[src/rtl/restoring_divider16_pkg.sv]
// Shared ALU definitions for the multi-cycle restoring divider.
// The divider state encoding and iteration constants live here.
package restoring_divider16_pkg;

  localparam int          DIV_WIDTH     = 16;
  localparam int          DIV_ITER      = 16;
  localparam int          DIV_CNT_W     = $clog2(DIV_ITER);
  localparam logic [15:0] DIV_ZERO_QUOT = 16'hFFFF;

  typedef enum logic [1:0] {
    DIV_IDLE = 2'd0,
    DIV_RUN  = 2'd1,
    DIV_DONE = 2'd2
  } div_state_t;

endpackage

[src/rtl/restoring_divider16_if.sv]
// Start/busy/done handshake and operand/result bus of the divider.
// master = requester (ALU control), slave = divider.
interface restoring_divider16_if #(
  parameter int WIDTH = 16
) ();

  logic             start;
  logic [WIDTH-1:0] dividend;
  logic [WIDTH-1:0] divisor;
  logic             busy;
  logic             done;
  logic [WIDTH-1:0] quotient;
  logic [WIDTH-1:0] remainder;
  logic             div_zero;

  modport master (
    output start, dividend, divisor,
    input  busy, done, quotient, remainder, div_zero
  );

  modport slave (
    input  start, dividend, divisor,
    output busy, done, quotient, remainder, div_zero
  );

endinterface

[src/rtl/restoring_divider16_trial_subtractor17.sv]
// Combinational 17-bit trial subtract; borrow_o is bit 16 of the difference.
// Reuse point for the select-adder cells of the datapath.
module trial_subtractor17 (
  input  logic [16:0] minuend_i,
  input  logic [16:0] subtrahend_i,
  output logic [15:0] diff_o,
  output logic        borrow_o
);

  logic [16:0] diff_full;

  assign diff_full = minuend_i - subtrahend_i;
  assign diff_o    = diff_full[15:0];
  assign borrow_o  = diff_full[16];

endmodule

[src/rtl/restoring_divider16.sv]
// Unsigned 16-bit restoring divider, one quotient bit per cycle.
// Define DIVIDER_ZERO_DETECT_EN to short-circuit division by zero.
module restoring_divider16
  import restoring_divider16_pkg::*;
#(
  parameter int WIDTH = DIV_WIDTH
) (
  input  logic                  clk,
  input  logic                  rst,
  restoring_divider16_if.slave  div_if
);

  localparam logic [1:0]           S_IDLE   = DIV_IDLE;
  localparam logic [1:0]           S_RUN    = DIV_RUN;
  localparam logic [1:0]           S_DONE   = DIV_DONE;
  localparam logic [DIV_CNT_W-1:0] CNT_LAST = DIV_CNT_W'(DIV_ITER - 1);

  logic [1:0]           state_q, state_d;
  // The 17th partial-remainder bit is always zero once a step settles, so
  // only the low WIDTH bits are stored; it is rebuilt inside the trial value.
  logic [WIDTH-1:0]     r_q, r_d;
  logic [WIDTH-1:0]     q_q, q_d;
  logic [WIDTH-1:0]     d_q, d_d;
  logic [DIV_CNT_W-1:0] cnt_q, cnt_d;
  logic [WIDTH-1:0]     quot_q, quot_d;
  logic [WIDTH-1:0]     rem_q, rem_d;

  logic [WIDTH:0]       trial;
  logic [WIDTH-1:0]     diff;
  logic                 borrow;
  logic [WIDTH-1:0]     r_next;
  logic [WIDTH-1:0]     q_next;
  logic                 accept;

  assign trial = {r_q, q_q[WIDTH-1]};

  trial_subtractor17 u_sub (
    .minuend_i    (trial),
    .subtrahend_i ({1'b0, d_q}),
    .diff_o       (diff),
    .borrow_o     (borrow)
  );

  assign r_next = borrow ? trial[WIDTH-1:0] : diff;
  assign q_next = {q_q[WIDTH-2:0], ~borrow};
  assign accept = (state_q != S_RUN) && div_if.start;

`ifdef DIVIDER_ZERO_DETECT_EN
  logic dz_q, dz_d;
`endif

  always_comb begin
    // NOTE: every next-state signal takes its hold value first so no path
    // through the case statement leaves one unassigned (no latches).
    state_d = state_q;
    r_d     = r_q;
    q_d     = q_q;
    d_d     = d_q;
    cnt_d   = cnt_q;
    quot_d  = quot_q;
    rem_d   = rem_q;
`ifdef DIVIDER_ZERO_DETECT_EN
    dz_d    = dz_q;
`endif

    case (state_q)
      S_RUN: begin
        r_d   = r_next;
        q_d   = q_next;
        cnt_d = cnt_q + 1'b1;
        if (cnt_q == CNT_LAST) begin
          state_d = S_DONE;
          quot_d  = q_next;
          rem_d   = r_next;
        end
      end
      S_IDLE, S_DONE: begin
        state_d = S_IDLE;
        if (accept) begin
          state_d = S_RUN;
          r_d     = '0;
          q_d     = div_if.dividend;
          d_d     = div_if.divisor;
          cnt_d   = '0;
`ifdef DIVIDER_ZERO_DETECT_EN
          dz_d    = 1'b0;
          if (div_if.divisor == '0) begin
            state_d = S_DONE;
            quot_d  = DIV_ZERO_QUOT;
            rem_d   = div_if.dividend;
            dz_d    = 1'b1;
          end
`endif
        end
      end
      default: state_d = S_IDLE;
    endcase
  end

  // NOTE: sequential state uses non-blocking assignments so every register
  // samples the pre-edge values regardless of statement order.
  // NOTE: the datapath registers are reset along with the FSM; they are few
  // and the result outputs must read zero straight out of reset.
  always_ff @(posedge clk or posedge rst) begin
    if (rst) begin
      state_q <= S_IDLE;
      r_q     <= '0;
      q_q     <= '0;
      d_q     <= '0;
      cnt_q   <= '0;
      quot_q  <= '0;
      rem_q   <= '0;
    end else begin
      state_q <= state_d;
      r_q     <= r_d;
      q_q     <= q_d;
      d_q     <= d_d;
      cnt_q   <= cnt_d;
      quot_q  <= quot_d;
      rem_q   <= rem_d;
    end
  end

`ifdef DIVIDER_ZERO_DETECT_EN
  always_ff @(posedge clk or posedge rst) begin
    if (rst) dz_q <= 1'b0;
    else     dz_q <= dz_d;
  end

  assign div_if.div_zero = dz_q;
`else
  assign div_if.div_zero = 1'b0;
`endif

  assign div_if.busy      = (state_q == S_RUN);
  assign div_if.done      = (state_q == S_DONE);
  assign div_if.quotient  = quot_q;
  assign div_if.remainder = rem_q;

endmodule

[src/flat_wrapper.sv]
// flat-port wrapper written by rule: the top's interface ports become plain ports
module restoring_divider16_flat import restoring_divider16_pkg::*;
#(
  parameter int WIDTH = DIV_WIDTH
)
  (clk, rst, div_if_start, div_if_dividend, div_if_divisor, div_if_busy, div_if_done, div_if_quotient, div_if_remainder, div_if_div_zero);
  restoring_divider16_if #(.WIDTH(WIDTH)) div_if_i ();
  input  logic clk;
  input  logic rst;
  input wire logic [$bits(div_if_i.start)-1:0] div_if_start;
  input wire logic [$bits(div_if_i.dividend)-1:0] div_if_dividend;
  input wire logic [$bits(div_if_i.divisor)-1:0] div_if_divisor;
  output wire logic [$bits(div_if_i.busy)-1:0] div_if_busy;
  output wire logic [$bits(div_if_i.done)-1:0] div_if_done;
  output wire logic [$bits(div_if_i.quotient)-1:0] div_if_quotient;
  output wire logic [$bits(div_if_i.remainder)-1:0] div_if_remainder;
  output wire logic [$bits(div_if_i.div_zero)-1:0] div_if_div_zero;
  assign div_if_i.start = div_if_start;
  assign div_if_i.dividend = div_if_dividend;
  assign div_if_i.divisor = div_if_divisor;
  assign div_if_busy = div_if_i.busy;
  assign div_if_done = div_if_i.done;
  assign div_if_quotient = div_if_i.quotient;
  assign div_if_remainder = div_if_i.remainder;
  assign div_if_div_zero = div_if_i.div_zero;
  restoring_divider16 #(.WIDTH(WIDTH)) u_core (.clk(clk), .rst(rst), .div_if(div_if_i));
endmodule
[config.mk]
export PLATFORM = ihp-sg13g2
export DESIGN_NAME = restoring_divider16_flat
export DESIGN_NICKNAME = d
export VERILOG_FILES = /design/src/rtl/restoring_divider16_pkg.sv /design/src/rtl/restoring_divider16_if.sv /design/src/rtl/restoring_divider16_trial_subtractor17.sv /design/src/rtl/restoring_divider16.sv /design/src/flat_wrapper.sv
export SDC_FILE = /design/constraint.sdc
export NUM_CORES = 1
export LEC_CHECK = 0
export ABC_CLOCK_PERIOD_IN_PS = 2250
export BUFFER_PORTS_ARGS = -buffer_cell sg13g2_buf_4
export CAP_MARGIN = 20
export CORE_AREA = 20 20 168 171
export DETAILED_ROUTE_END_ITERATION = 12
export DIE_AREA = 0 0 188 191
export SLEW_MARGIN = 40
export SYNTH_ARGS = -nofsm -noshare
export SYNTH_HDL_FRONTEND = slang
export SYNTH_SLANG_ARGS = --single-unit
export TNS_END_PERCENT = 30
[constraint.sdc]
create_clock -name clk -period 2.25 [get_ports clk]
set_input_delay 0.1125 -clock clk [delete_from_list [all_inputs] [get_ports clk]]
set_output_delay 0.1125 -clock clk [all_outputs]
set_load 0.01 [all_outputs]
=== After elaboration in Yosys (flattened, before gate mapping) ===
Index checks and enable logic that the tools add are counted.
W data, S select, Z words.

* $add $sub $neg: 2
* Equality and inequality tests: 6
* Mux-type cells: 10
* Bitwise operators: 1
* Reductions and logical operators: 7

{| class="wikitable"
|+ Operators with widths
! kind !! number
|-
| $pmux W16 S2 || 2
|-
| $mux W16 || 3
|-
| $sub A17 B16 Y17 || 1
|-
| $pmux W4 S2 || 1
|-
| $ne A2 B1 Y1 const B || 3
|-
| $reduce_and A2 Y1 || 3
|-
| $add A4 B1 Y4 const B || 1
|-
| $eq A4 B4 Y1 const B || 1
|-
| $mux W4 || 1
|-
| $pmux W2 S2 || 1
|-
| $eq A2 B1 Y1 const B || 1
|-
| $eq A2 B2 Y1 const B || 1
|-
| $logic_not A2 Y1 || 1
|-
| $mux W2 || 1
|-
| $reduce_bool A2 Y1 || 1
|-
| $reduce_or A2 Y1 || 1
|-
| $logic_and A1 B1 Y1 || 1
|-
| $mux W1 || 1
|-
| $not A1 Y1 || 1
|}

* Bits in registers: 86
* Input port bits: 35
* Output and inout bits: 35
* Logic and storage cells: 33

=== Depth between registers and ports, before layout ===
Gate-level depths: netlist (run 1).

* Depth after elaboration: 4
* Gate-level depth with buffers: 13
* Mapped depth without buffers: 10

=== By module ===
From an unflattened synthesis (run 1), not the netlist that was laid out.

* Cell total of the unflattened synthesis: 421
* Area total of the unflattened synthesis: 8,204.7 sq um

{| class="wikitable"
|+ By module, submodules not included
! module !! times used !! cells an instance !! area an instance (sq um) !! seq. area each (sq um)
|-
| restoring_divider16 || 1 || 284 || 6,831.2 || 4,213.0
|-
| trial_subtractor17 || 1 || 137 || 1,373.5 || 0.0
|}

=== Worst setup path before layout (run 1) ===
No wires, ideal clock.

* Path kind: register to register
* Start point: reg u_core.d_q[1]
* End point: reg u_core.rem_q[11] (netlist: u_core.div_if.remainder[11])
* Setup time: 0.119 ns
* Arrival time: 1.737 ns
* Required time: 2.131 ns
* Slack: 0.393 ns
* Cell stages (with the launch flop): 14
* Path buffers: 3
* Clock period less this slack: 1.857 ns
* Path through: dfrbpq_1 > buf_8 > nor2b_2 > a221oi_1 > and4_1 > o21ai_1 > a21oi_2 > o21ai_1 > and3_1 > buf_4 > or3_1 > buf_8 > or4_1 > nand3_1

* Cells in the longest elaborated chain, start to end: 2

{| class="wikitable"
|+ Ends and longest elaborated chain
! item !! line !! text
|-
| from (decl) || restoring_divider16.sv:23 || <nowiki>logic [WIDTH-1:0] d_q, d_d;</nowiki>
|-
| from (signal assigned) || restoring_divider16.sv:109 || <nowiki>d_q <= '0;</nowiki>
|-
| from (signal assigned) || restoring_divider16.sv:117 || <nowiki>d_q <= d_d;</nowiki>
|-
| $sub A17 B16 Y17 || restoring_divider16_trial_subtractor17.sv:12 || <nowiki>assign diff_full = minuend_i - subtrahend_i;</nowiki>
|-
| $mux W16 || restoring_divider16.sv:44 || <nowiki>assign r_next = borrow ? trial[WIDTH-1:0] : diff;</nowiki>
|-
| to (signal assigned) || restoring_divider16.sv:120 || <nowiki>rem_q <= rem_d;</nowiki>
|-
| to (decl) || restoring_divider16.sv:26 || <nowiki>logic [WIDTH-1:0] rem_q, rem_d;</nowiki>
|}

No other way between the ends.
A chain may end at the register's enable or synchronous reset.

=== Final worst setup path (run 1) ===
* Start point: reg u_core.d_q[5]
* End point: reg u_core.q_q[0]

* Cells in the longest elaborated chain, start to end: 3

{| class="wikitable"
|+ Ends and longest elaborated chain
! item !! line !! text
|-
| $sub A17 B16 Y17 || restoring_divider16_trial_subtractor17.sv:12 ||
|-
| $not A1 Y1 || restoring_divider16.sv:45 || <nowiki>assign q_next = {q_q[WIDTH-2:0], ~borrow};</nowiki>
|-
| $pmux W16 S2 || restoring_divider16.sv:66 || <nowiki>case (state_q)</nowiki>
|-
| to (signal assigned) || restoring_divider16.sv:116 || <nowiki>q_q <= q_d;</nowiki>
|-
| to (decl) || restoring_divider16.sv:22 || <nowiki>logic [WIDTH-1:0] q_q, q_d;</nowiki>
|}

No other way between the ends.

==> summary.txt, run 1 <==
Power
  – P_leak: about 0.77 µW
  – Comb power frac: 39.0%
  – Power share of the sequential group: 41.9%
  – Int Power: between 5000 and 6000 µW
  – Pwr Total: between 8000 and 9000 µW
  – PD cells: between 700 and 800 nW/µm²
  – Net Sw Frac: between 30% and 40%
  – Clock power frac: 19.1%
  – Maximum VDD drop: ~6.3 mV
  – Switching power: roughly 2600 µW

Finish
  – Layout Nets: roughly 670
  – Commonest non-fill, non-tap cell in the layout: dfrbpq_1
  – Post-Layout Cell Count: 639
  – Finished layout cell area: between 10000 and 15000 µm²
  – Syn-to-layout area delta: 23.51%
  – Share of cells above drive strength 1: between 15 and 20%
  – Commonest cells after routing, fill and taps aside: dfrbpq_1, nand2_1, buf_4, o21ai_1, buf_1
  – Ant. Diodes: 0

Min path
  – Worst hold endpoint: u_core.d_q[10]$_DFFE_PP0P_
  – Worst hold start: div_if_divisor[10]
  – Hold Path Cell Cnt: 2
  – Min-delay worst type: in -> reg

Floorplan
  – Die W: approximately 190 µm
  – Tapcells: 0
  – # rows: 39
  – Starting density of the core: between 30% and 40%
  – Core Area: 21790 µm²
  – # IOs: 70
  – Die ar.: 35910 µm²
  – Die height: around 190 µm

Route
  – ANT nets after route: 0
  – Routed vias: 3930
  – Drc violations: 0
  – WL final: roughly 16 mm
  – WL/cell: roughly 26 µm
  – Initial DRC count: roughly 260
  – Mean number of vias per cell: roughly 6.2
  – First drt pass iteration count: 4

Synthesis
  – Post-synthesis cell type count: 34
  – Synthesized flop and latch total: between 80 and 90
  – Netlist Area Pre-Place: just under 9000 µm²
  – YS warnings: 1
  – Mapped Nets: roughly 550
  – Post-synthesis sequential area ratio: between 40% and 50%
  – Mean Syn Cell Area: 16.81 µm²
  – Mapped Cells: 514

GRT
  – Number of global-route vias before repair: between 4000 and 5000
  – Initial antenna violation count: 0
  – Grt total ovfl: 0
  – GR Util All Layers: between 6 and 7%
  – Global-route wire length before repair: 26.04 mm
  – Largest net degree at the start of global routing: 17

Place
  – GP Congestion: approximately 0.55
  – Placed inst area: around 9600 µm²
  – I/O Buffers: a little under 70
  – Setup WS pre-CTS: about 0.15 ns
  – Final HPWL DP: between 10 and 15 mm
  – DP Cell Count: ~590

Clock network
  – Clock slew at reported path FFs: around 0.030 ns
  – Longest Clk Path Bufs: 2
  – H-tree depth: 4
  – Clock latency on the worst-skew pair: about 0.30 ns
  – Total CTS buffers: 17
  – Clk sink count: 86
  – CTS tree: built
  – Clock root buffer: buf_8

Worst setup path
  – R2R depth: 11
  – Worst setup SP type: flop
  – Most used cell, CP: a221oi_1
  – RR Endpoint: u_core.q_q[0]$_DFFE_PP0P_
  – R2R Setup Slk: around 0.14 ns
  – Crit Path Class: reg -> reg
  – RR Startpoint: u_core.d_q[5]$_DFFE_PP0P_
  – Slowest stage delay, CP: 0.23 ns
  – Buffers and inverters on the worst path: 2
  – WP data required: 2.43 ns
  – Slowest-stage cell, CP: dfrbpq_1
  – CP top delay family: compound AO/OA/AOI/OAI gates
  – WP data arrival: ~2.3 ns
  – Crit path cell chain: inv_1, a221oi_1, a221oi_1, nor4_2, a21oi_2, o21ai_1, and3_2, or3_1, buf_1, a21oi_1, mux2_1
  – Worst-path maximum fanout: 8
  – Crit. End Element: flop

STA
  – Final Cycle Share: between 90% and 100%
  – Max-fanout violation count: 1
  – Minimum clock period: around 2.1 ns
  – Hold Worst Slack: about 0.013 ns
  – Final hold vios: 0
  – Slew @ Worst Pin: about 0.47 ns
  – Final setup violation count: 0
  – Slew Viols, Final: 0
  – Max Clock Freq: 474.4 MHz
  – Relative slew slack: about four fifths
  – Setup Skew: ~0.0052 ns
  – Final setup margin: 0.1421 ns

Flow run
  – Max-cap violations: 0

Run status
  – Status: finished, violations left
  – Failing checks: fanout limit
## worst max path at each step
stage                                   start                                 endpoint  depth (start not counted)
CTS                 u_core.d_q[5]$_DFFE_PP0P_                u_core.r_q[7]$_DFFE_PP0P_                         11
finish              u_core.d_q[5]$_DFFE_PP0P_                u_core.q_q[0]$_DFFE_PP0P_                         11
global placement    u_core.d_q[5]$_DFFE_PP0P_   u_core.div_if.remainder[5]$_DFFE_PP0P_                         11
detailed placement  u_core.d_q[1]$_DFFE_PP0P_                u_core.r_q[1]$_DFFE_PP0P_                         11
global route        u_core.d_q[5]$_DFFE_PP0P_                u_core.r_q[1]$_DFFE_PP0P_                         11
floorplan           u_core.d_q[1]$_DFFE_PP0P_  u_core.div_if.remainder[11]$_DFFE_PP0P_                         13
## layer usage
metal	routed length, µm	track usage [%]
Metal5	0	0
Metal4	452	0.1514
Metal3	7678	10.49
Metal2	8263	15.22
## cells in the mapped netlist
cell | n | area [µm²]
dfrbpq_1 | 86 | 4213
nand2_1 | 70 | 508.0
o21ai_1 | 65 | 589.7
buf_1 | 28 | 203.2
mux2_1 | 27 | 489.9
nor2b_1 | 27 | 244.9
a21oi_1 | 26 | 235.9
xnor2_1 | 23 | 333.8
nor2_1 | 21 | 152.4
nand2b_1 | 17 | 154.2
inv_1 | 16 | 87.09
nand3_1 | 13 | 117.9
nor4_2 | 11 | 239.5
a221oi_1 | 10 | 145.2
buf_8 | 7 | 165.1
nor4_1 | 7 | 76.20
and2_1 | 6 | 54.43
nor3_1 | 6 | 54.43
or2_1 | 6 | 54.43
xor2_1 | 6 | 87.09
nand4_1 | 5 | 54.43
a21o_1 | 4 | 50.80
a22oi_1 | 4 | 43.39
buf_2 | 4 | 36.29
or4_1 | 4 | 58.06
a21oi_2 | 3 | 43.55
buf_4 | 3 | 43.55
and3_1 | 2 | 25.40
nor2b_2 | 2 | 25.40
and4_1 | 1 | 14.52
inv_2 | 1 | 7.258
nand3b_1 | 1 | 12.70
or3_1 | 1 | 12.70
tielo | 1 | 7.258
## through the flow
step                utilization [%]  setup TNS [ns]
CTS                           48.62               0
global route                  48.98        -0.02554
detailed placement            43.88               0
global placement              43.88               0
floorplan                         -               0
finish                        48.98               0
## flip-flops by register name, indices dropped and copies added, names as in the netlist
| name | flops |
|---|---|
| u_core.d_q | 16 |
| u_core.div_if.quotient | 16 |
| u_core.div_if.remainder | 16 |
| u_core.q_q | 16 |
| u_core.r_q | 16 |
| u_core.cnt_q | 4 |
| u_core.state_q | 2 |
## what timing repair did
action                     in CTS  in global routing
hold buffers                   14                  1
resized for setup               0                  6
hold endpoints to repair       14                  1
setup buffers                   0                  5
setup endpoints to repair       0                 17
## logic make-up (layout without fill, tap and decap cells)
| kind of cell | Yosys count | in the layout | share of synthesized area (%) |
|---|---|---|---|
| and+or+nand+nor | 200 | 200 | 21.52 |
| xor gates and xnor gates | 29 | 29 | 4.871 |
| muxes | 27 | 27 | 5.669 |
| buffers and inverters | 59 | 184 | 6.278 |
| AOI/OAI and AO/OA | 112 | 112 | 12.83 |
| other | 1 | 1 | 0.08398 |
| DFF | 86 | 86 | 48.75 |
## power by group through the flow
| stage | combinational, µW | clock [µW] | sequential [µW] |
|---|---|---|---|
| floorplan | 2570 | 0 | 3340 |
| global placement | 3090 | 0 | 3470 |
| detailed placement | 3170 | 0 | 3480 |
| CTS | 3190 | 1600 | 3470 |
| global route | 3580 | 1670 | 3540 |
| finish | 3230 | 1580 | 3470 |
## layout make-up
cell class              count  area, µm²
clock buffers              17      749.3
tie cells                   1      7.258
clock inverters            10      54.43
flip-flops and latches     86       4213
fillers                  1247      11120
inverters                  17      94.35
repair buffers            140       1655
multi-input cells         368       3901
No activity file was read; power rests on OpenSTA's default activity.
==> run 2, diff against run 1 <==
- HOLD_SLACK_MARGIN: not set -> 0.03
==> summary.txt, run 2 (synthesis gave the netlist of run 1 again) <==
Run status
  – Status: finished, violations left (unchanged)
  – Failing checks: fanout limit (unchanged)

Route
  – Drc violations: 0 (unchanged)
  – Mean number of vias per cell: 6.127 (was 6.150)
  – Routed vias: 3921 (was 3930)
  – WL Metal4: 452 µm (unchanged)
  – WL final: 16.38 mm (was 16.39 mm)
  – Metal3 wire len: 7.664 mm (was 7.678 mm)
  – Metal2 Wirelength: 8.263 mm (unchanged)
  – First drt pass iteration count: 4 (unchanged)
  – DR top layer: Metal4 (unchanged)
  – ANT nets after route: 0 (unchanged)
  – Initial DRC count: 292 (was 259)
  – WL/cell: 25.59 µm (was 25.66 µm)

Floorplan
  – # IOs: 70 (unchanged)
  – Die ar.: 35910 µm² (unchanged)
  – Tapcells: 0 (unchanged)
  – Die height: 191 µm (unchanged)
  – Core Area: 21790 µm² (unchanged)
  – Die W: 188 µm (unchanged)
  – # rows: 39 (unchanged)
  – Starting density of the core: 39.65% (unchanged)

Power
  – Maximum VDD drop: 7.974 mV (was 6.316 mV)
  – PD cells: 773.9 nW/µm² (was 775.1 nW/µm²)
  – P_leak: 0.7731 µW (was 0.7739 µW)

STA
  – Final Cycle Share: 94.18% (was 93.68%)
  – Setup Skew: 0.005079 ns (was 0.005223 ns)
  – Setup TNS: 0 ns (unchanged)
  – Final setup margin: 0.1309 ns (was 0.1421 ns)
  – Minimum clock period: 2.119 ns (was 2.108 ns)
  – Slew Viols, Final: 0 (unchanged)
  – Slew @ Worst Pin: 0.4734 ns (was 0.4698 ns)
  – Relative slew slack: 81.12% (was 81.26%)
  – Max Clock Freq: 471.9 MHz (was 474.4 MHz)
  – Final setup violation count: 0 (unchanged)
  – Final hold vios: 0 (unchanged)
  – Max-fanout violation count: 1 (unchanged)

Worst setup path
  – Crit Path Class: reg -> reg (unchanged)
  – WP data arrival: 2.30 ns (was 2.28 ns)
  – WP data required: 2.43 ns (about the same)
  – Worst-path maximum fanout: 8 (unchanged)
  – Worst setup SP type: flop (unchanged)
  – Crit. End Element: flop (unchanged)

Finish
  – Multi-input logic area: 3901 µm² (unchanged)
  – Commonest non-fill, non-tap cell in the layout: dfrbpq_1 (unchanged)
  – Layout Nets: 667 (was 666)
  – Fillers: 1246 (was 1247)
  – Ant. Diodes: 0 (unchanged)
  – Syn-to-layout area delta: 23.70% (was 23.51%)
  – Share of cells above drive strength 1: 17.34% (was 17.37%)
  – Commonest cells after routing, fill and taps aside: dfrbpq_1, nand2_1, buf_4, o21ai_1, buf_1 (unchanged)
  – FF/Latch Area: 4213 µm² (unchanged)

Clock network
  – H-tree depth: 4 (unchanged)
  – Total CTS buffers: 17 (unchanged)
  – Clock slew at reported path FFs: 0.03 ns (about the same)
  – Clk sink count: 86 (unchanged)
  – Longest Clk Path Bufs: 2 (unchanged)
  – Clock root buffer: buf_8 (unchanged)
  – Clock latency on the worst-skew pair: 0.30 ns (about the same)
  – CTS tree: built (unchanged)

Min path
  – Min-delay worst type: in -> reg (unchanged)

GRT
  – Initial antenna violation count: 0 (unchanged)
  – Global-route wire length before repair: 26.02 mm (was 26.04 mm)
  – Grt total ovfl: 0 (unchanged)
  – GR Util All Layers: 6.321% (was 6.326%)
  – Largest net degree at the start of global routing: 17 (unchanged)
  – Number of global-route vias before repair: 4051 (was 4045)

Place
  – GP Congestion: 0.5519 (unchanged)
  – Final HPWL DP: 12.89 mm (unchanged)
  – I/O Buffers: 68 (unchanged)
  – Setup WS pre-CTS: 0.1515 ns (unchanged)

Flow run
  – Max-cap violations: 0 (unchanged)
run 2: cell count changes in the layout (fill, tap and decap cells not counted), sizes merged:
| cell | delta |
|---|---|
| dlygate4sd3 | +1 |
run 2: worst paths after layout:
kind / start / end / slack [ns] / cells past startpoint
setup / recovery: u_core.d_q[5]$_DFFE_PP0P_ / u_core.q_q[0]$_DFFE_PP0P_ / 0.13 / 11
min in group asynchronous: rst / u_core.r_q[14]$_DFFE_PP0P_ / 0.21 / 2
max in group asynchronous: rst / u_core.div_if.remainder[0]$_DFFE_PP0P_ / 1.48 / 5
setup reg to reg: u_core.d_q[5]$_DFFE_PP0P_ / u_core.q_q[0]$_DFFE_PP0P_ / 0.13 / 11
hold / removal: div_if_dividend[12] / u_core.q_q[12]$_DFFE_PP0P_ / 0.07 / 4
hold reg to reg: u_core.div_if.remainder[5]$_DFFE_PP0P_ / u_core.div_if.remainder[5]$_DFFE_PP0P_ / 0.28 / 2
run 2: timing repair:
| item | 4_1_cts | 5_1_grt |
|---|---|---|
| hold buffers | 16 | 0 |
| hold endpoints to repair | 16 | 0 |
| gates resized for setup | 0 | 6 |
| endpoints found under the setup margin | 0 | 17 |
| setup buffers | 0 | 5 |
run 2: critical path, cell delays in order (launching register included):
cell      delay [ns]
dfrbpq_1        0.23
inv_1           0.08
a221oi_1        0.23
a221oi_1        0.20
nor4_2          0.17
a21oi_2         0.13
o21ai_1         0.21
and3_2          0.23
or3_1           0.19
buf_1           0.13
a21oi_1         0.07
mux2_1          0.12
run 2: power by group:
| part | total (µW) | internal [µW] | switching [µW] |
|---|---|---|---|
| sequential | 3470 | 3070 | 399 |
| combinational | 3230 | 1500 | 1730 |
| clock | 1580 | 1080 | 503 |
| total | 8270 | 5640 | 2630 |
run 2: area by class of cell:
type | count | area share, %
Clock buffer | 17 | 7.010
Clock inverter | 10 | 0.5092
Inverter | 17 | 0.8826
Multi-Input combinational cell | 368 | 36.49
Sequential cell | 86 | 39.41
Tie cell | 1 | 0.06789
Timing Repair Buffer | 141 | 15.63
run 2: stage by stage:
| stage | utilization (%) | power (µW) | hold WS [ns] | instances | instance area (µm²) |
|---|---|---|---|---|---|
| after floorplan | - | 5908 | 0.2081 | 514 | 8642 |
| after global placement | 43.88 | 6561 | 0.2745 | 592 | 9564 |
| after detailed placement | 43.88 | 6656 | 0.2764 | 592 | 9564 |
| after CTS | 48.77 | 8268 | 0.05296 | 635 | 10630 |
| after global routing | 49.05 | 8791 | 0.05795 | 640 | 10690 |
| final | 49.05 | 8274 | 0.07484 | 640 | 10690 |
run 2: routing by layer:
metal   GRT usage (%)  vias to the layer above
Metal1              -                     2065
Metal2          15.22                     1792
Metal3          10.47                       64
Metal4         0.1514                        0
Metal5              0                        -
==> run 3, diff against run 2 <==
--- a/config.mk
+++ b/config.mk
@@ -6,5 +6,5 @@
 export NUM_CORES = 1
 export LEC_CHECK = 0
-export ABC_CLOCK_PERIOD_IN_PS = 2250
+export ABC_CLOCK_PERIOD_IN_PS = 2730
 export BUFFER_PORTS_ARGS = -buffer_cell sg13g2_buf_4
 export CAP_MARGIN = 20
==> constraint.sdc (replaced) <==
create_clock -name clk -period 2.73 [get_ports clk]
set_input_delay 0.1365 -clock clk [delete_from_list [all_inputs] [get_ports clk]]
set_output_delay 0.1365 -clock clk [all_outputs]
set_load 0.005 [all_outputs]
==> summary.txt, run 3 (synthesis gave the netlist of run 1 again) <==
GRT
  – Largest net degree at the start of global routing: 17 (unchanged)
  – Number of global-route vias before repair: 4140 (was 4051)
  – Global-route wire length before repair: 26.86 mm (was 26.02 mm)
  – GRT Metal3 Usage: 10.29% (was 10.47%)
  – Busiest grt layer: Metal2 (unchanged)
  – Initial antenna violation count: 0 (unchanged)
  – Grt total ovfl: 0 (unchanged)
  – Metal4 Use GR: 0% (was 0.1514%)
  – GR Util All Layers: 6.530% (was 6.321%)
  – Metal2 usage: 16.58% (was 15.22%)

Clock network
  – CTS tree: built (unchanged)
  – Clk sink count: 86 (unchanged)
  – Total CTS buffers: 17 (unchanged)
  – H-tree depth: 4 (unchanged)
  – Longest Clk Path Bufs: 2 (unchanged)
  – Clock latency on the worst-skew pair: 0.30 ns (about the same)
  – Clock slew at reported path FFs: 0.03 ns (about the same)
  – Post-CTS sizing: 0 (unchanged)
  – Clock root buffer: buf_8 (unchanged)

Floorplan
  – # rows: 39 (unchanged)
  – Tapcells: 0 (unchanged)
  – Die ar.: 35910 µm² (unchanged)
  – # IOs: 70 (unchanged)
  – Die height: 191 µm (unchanged)
  – Starting density of the core: 39.65% (unchanged)
  – Die W: 188 µm (unchanged)
  – Core Area: 21790 µm² (unchanged)

Finish
  – Layout Nets: 655 (was 667)
  – Fillers: 1259 (was 1246)
  – Share of cells above drive strength 1: 16.24% (was 17.34%)
  – Post-Route Utilization: 48.51% (was 49.05%)
  – Commonest non-fill, non-tap cell in the layout: dfrbpq_1 (unchanged)
  – Syn-to-layout area delta: 22.34% (was 23.70%)
  – Ant. Diodes: 0 (unchanged)
  – Commonest cells after routing, fill and taps aside: dfrbpq_1, nand2_1, buf_4, o21ai_1, buf_1 (unchanged)

Power
  – Switching power: 2143 µW (was 2633 µW)
  – Clock power frac: 19.3% (was 19.1%)
  – Net Sw Frac: 31.76% (was 31.82%)
  – Maximum VDD drop: 11.40 mV (was 7.974 mV)
  – Int Power: 4604 µW (was 5640 µW)
  – P_leak: 0.7746 µW (was 0.7731 µW)
  – PD cells: 638.3 nW/µm² (was 773.9 nW/µm²)
  – Comb power frac: 37.9% (was 39.0%)
  – Power share of the sequential group: 42.7% (was 41.9%)

Worst setup path
  – RR Startpoint: u_core.d_q[5]$_DFFE_PP0P_ (unchanged)
  – Critical path startpoint: u_core.d_q[5]$_DFFE_PP0P_ (unchanged)
  – R2R depth: 11 (unchanged)
  – Worst setup SP type: flop (unchanged)
  – R2R Setup Slk: 0.45 ns (was 0.13 ns)
  – WP data arrival: 2.44 ns (was 2.30 ns)
  – RR Endpoint: u_core.r_q[9]$_DFFE_PP0P_ (was u_core.q_q[0]$_DFFE_PP0P_)
  – Crit path cell chain: inv_1, a221oi_1, a221oi_1, nor4_1, a21oi_2, o21ai_1, and3_1, buf_1, nor4_2, xnor2_1, o21ai_1 (was inv_1, a221oi_1, a221oi_1, nor4_2, a21oi_2, o21ai_1, and3_2, or3_1, buf_1, a21oi_1, mux2_1)
  – Slowest-stage cell, CP: and3_1 (was dfrbpq_1)
  – Buffers and inverters on the worst path: 2 (unchanged)
  – WP data required: 2.89 ns (was 2.43 ns)
  – Worst-path maximum fanout: 8 (unchanged)
  – Crit. End Element: flop (unchanged)
  – Levels on crit path: 11 (unchanged)
  – Crit Path Class: reg -> reg (unchanged)
  – Setup crit end: u_core.r_q[9]$_DFFE_PP0P_ (was u_core.q_q[0]$_DFFE_PP0P_)
  – CP top delay family: compound AO/OA/AOI/OAI gates (unchanged)
  – Slowest stage delay, CP: 0.25 ns (was 0.23 ns)

STA
  – Final setup violation count: 0 (unchanged)
  – RSZ-0062 raised after global routing: no
  – Final hold vios: 0 (unchanged)
  – Final Cycle Share: 83.51% (was 94.18%)
  – Setup TNS: 0 ns (unchanged)
  – Slew @ Worst Pin: 0.3427 ns (was 0.4734 ns)
  – Max-fanout violation count: 1 (unchanged)
  – Relative slew slack: 86.33% (was 81.12%)
  – Slew Viols, Final: 0 (unchanged)
  – Setup Skew: 0.007636 ns (was 0.005079 ns)
  – Minimum clock period: 2.280 ns (was 2.119 ns)
  – Final setup margin: 0.4501 ns (was 0.1309 ns)
  – Max Clock Freq: 438.6 MHz (was 471.9 MHz)

Route
  – WL final: 16.64 mm (was 16.38 mm)
  – Initial DRC count: 181 (was 292)
  – ANT nets after route: 0 (unchanged)
  – Mean number of vias per cell: 6.116 (was 6.127)
  – Drc violations: 0 (unchanged)
  – Routed vias: 3841 (was 3921)
  – WL/cell: 26.50 µm (was 25.59 µm)
  – First drt pass iteration count: 4 (unchanged)

Flow run
  – Max-cap violations: 0 (unchanged)

Min path
  – Worst hold start: div_if_dividend[12] (unchanged)
  – Min-delay worst type: in -> reg (unchanged)

Place
  – Setup WS pre-CTS: 0.4866 ns (was 0.1515 ns)
  – I/O Buffers: 68 (unchanged)
  – Final HPWL DP: 12.91 mm (was 12.89 mm)
  – GP Congestion: 0.5522 (was 0.5519)

Run status
  – Failing checks: fanout limit (unchanged)
  – Status: finished, violations left (unchanged)
run 3: stage by stage:
step	total power (µW)	hold slack [ns]	instances	area [µm²]
2_1_floorplan	4838	0.2321	514	8642
3_3_place_gp	5344	0.2771	585	9507
3_5_place_dp	5439	0.2812	585	9507
4_1_cts	6802	0.05671	628	10570
5_1_grt	7192	0.07410	628	10570
6_report	6748	0.08652	628	10570
run 3: power groups by stage:
stage | logic, µW | clock network [µW] | registers (µW)
after floorplan | 2110 | 0 | 2720
after CTS | 2580 | 1330 | 2890
final | 2560 | 1310 | 2880
after detailed placement | 2540 | 0 | 2900
after global placement | 2470 | 0 | 2880
after global routing | 2870 | 1380 | 2950
run 3: layer usage:
layer	part of all wire [%]	routed length, µm
Metal2	53	8816
Metal3	45	7453
Metal4	2.2	368
Metal5	0	0
run 3: cell type report:
type / count / area (µm²) / area share (%)
timing repair buffer: 129 / 1575 / 14.90
inverter: 17 / 94.35 / 0.8924
clock inverter: 10 / 54.43 / 0.5148
tie: 1 / 7.258 / 0.06865
sequential: 86 / 4213 / 39.85
multi-input combinational: 368 / 3879 / 36.69
clock buffer: 17 / 749.3 / 7.088
run 3: worst min-delay path by stage:
stage,endpoint,slack [ns],depth (start not counted)
finish,u_core.q_q[12]$_DFFE_PP0P_,0.09,4
global route,u_core.q_q[5]$_DFFE_PP0P_,0.07,4
CTS,u_core.q_q[12]$_DFFE_PP0P_,0.06,4
detailed placement,u_core.div_if.remainder[2]$_DFFE_PP0P_,0.28,2
global placement,u_core.div_if.remainder[5]$_DFFE_PP0P_,0.28,2
floorplan,u_core.d_q[0]$_DFFE_PP0P_,0.23,2
run 3: worst min-delay path: cells and delay by family:
kind / cells / cell delay, ns
and+or+nand+nor: 1 / 0.07
buffers and inverters: 1 / 0.05
AOI/OAI and AO/OA: 2 / 0.09
run 3: what timing repair did:
action / in CTS / in global routing
setup buffers: 0 / 0
hold buffers: 16 / 0
hold endpoints to repair: 16 / 0
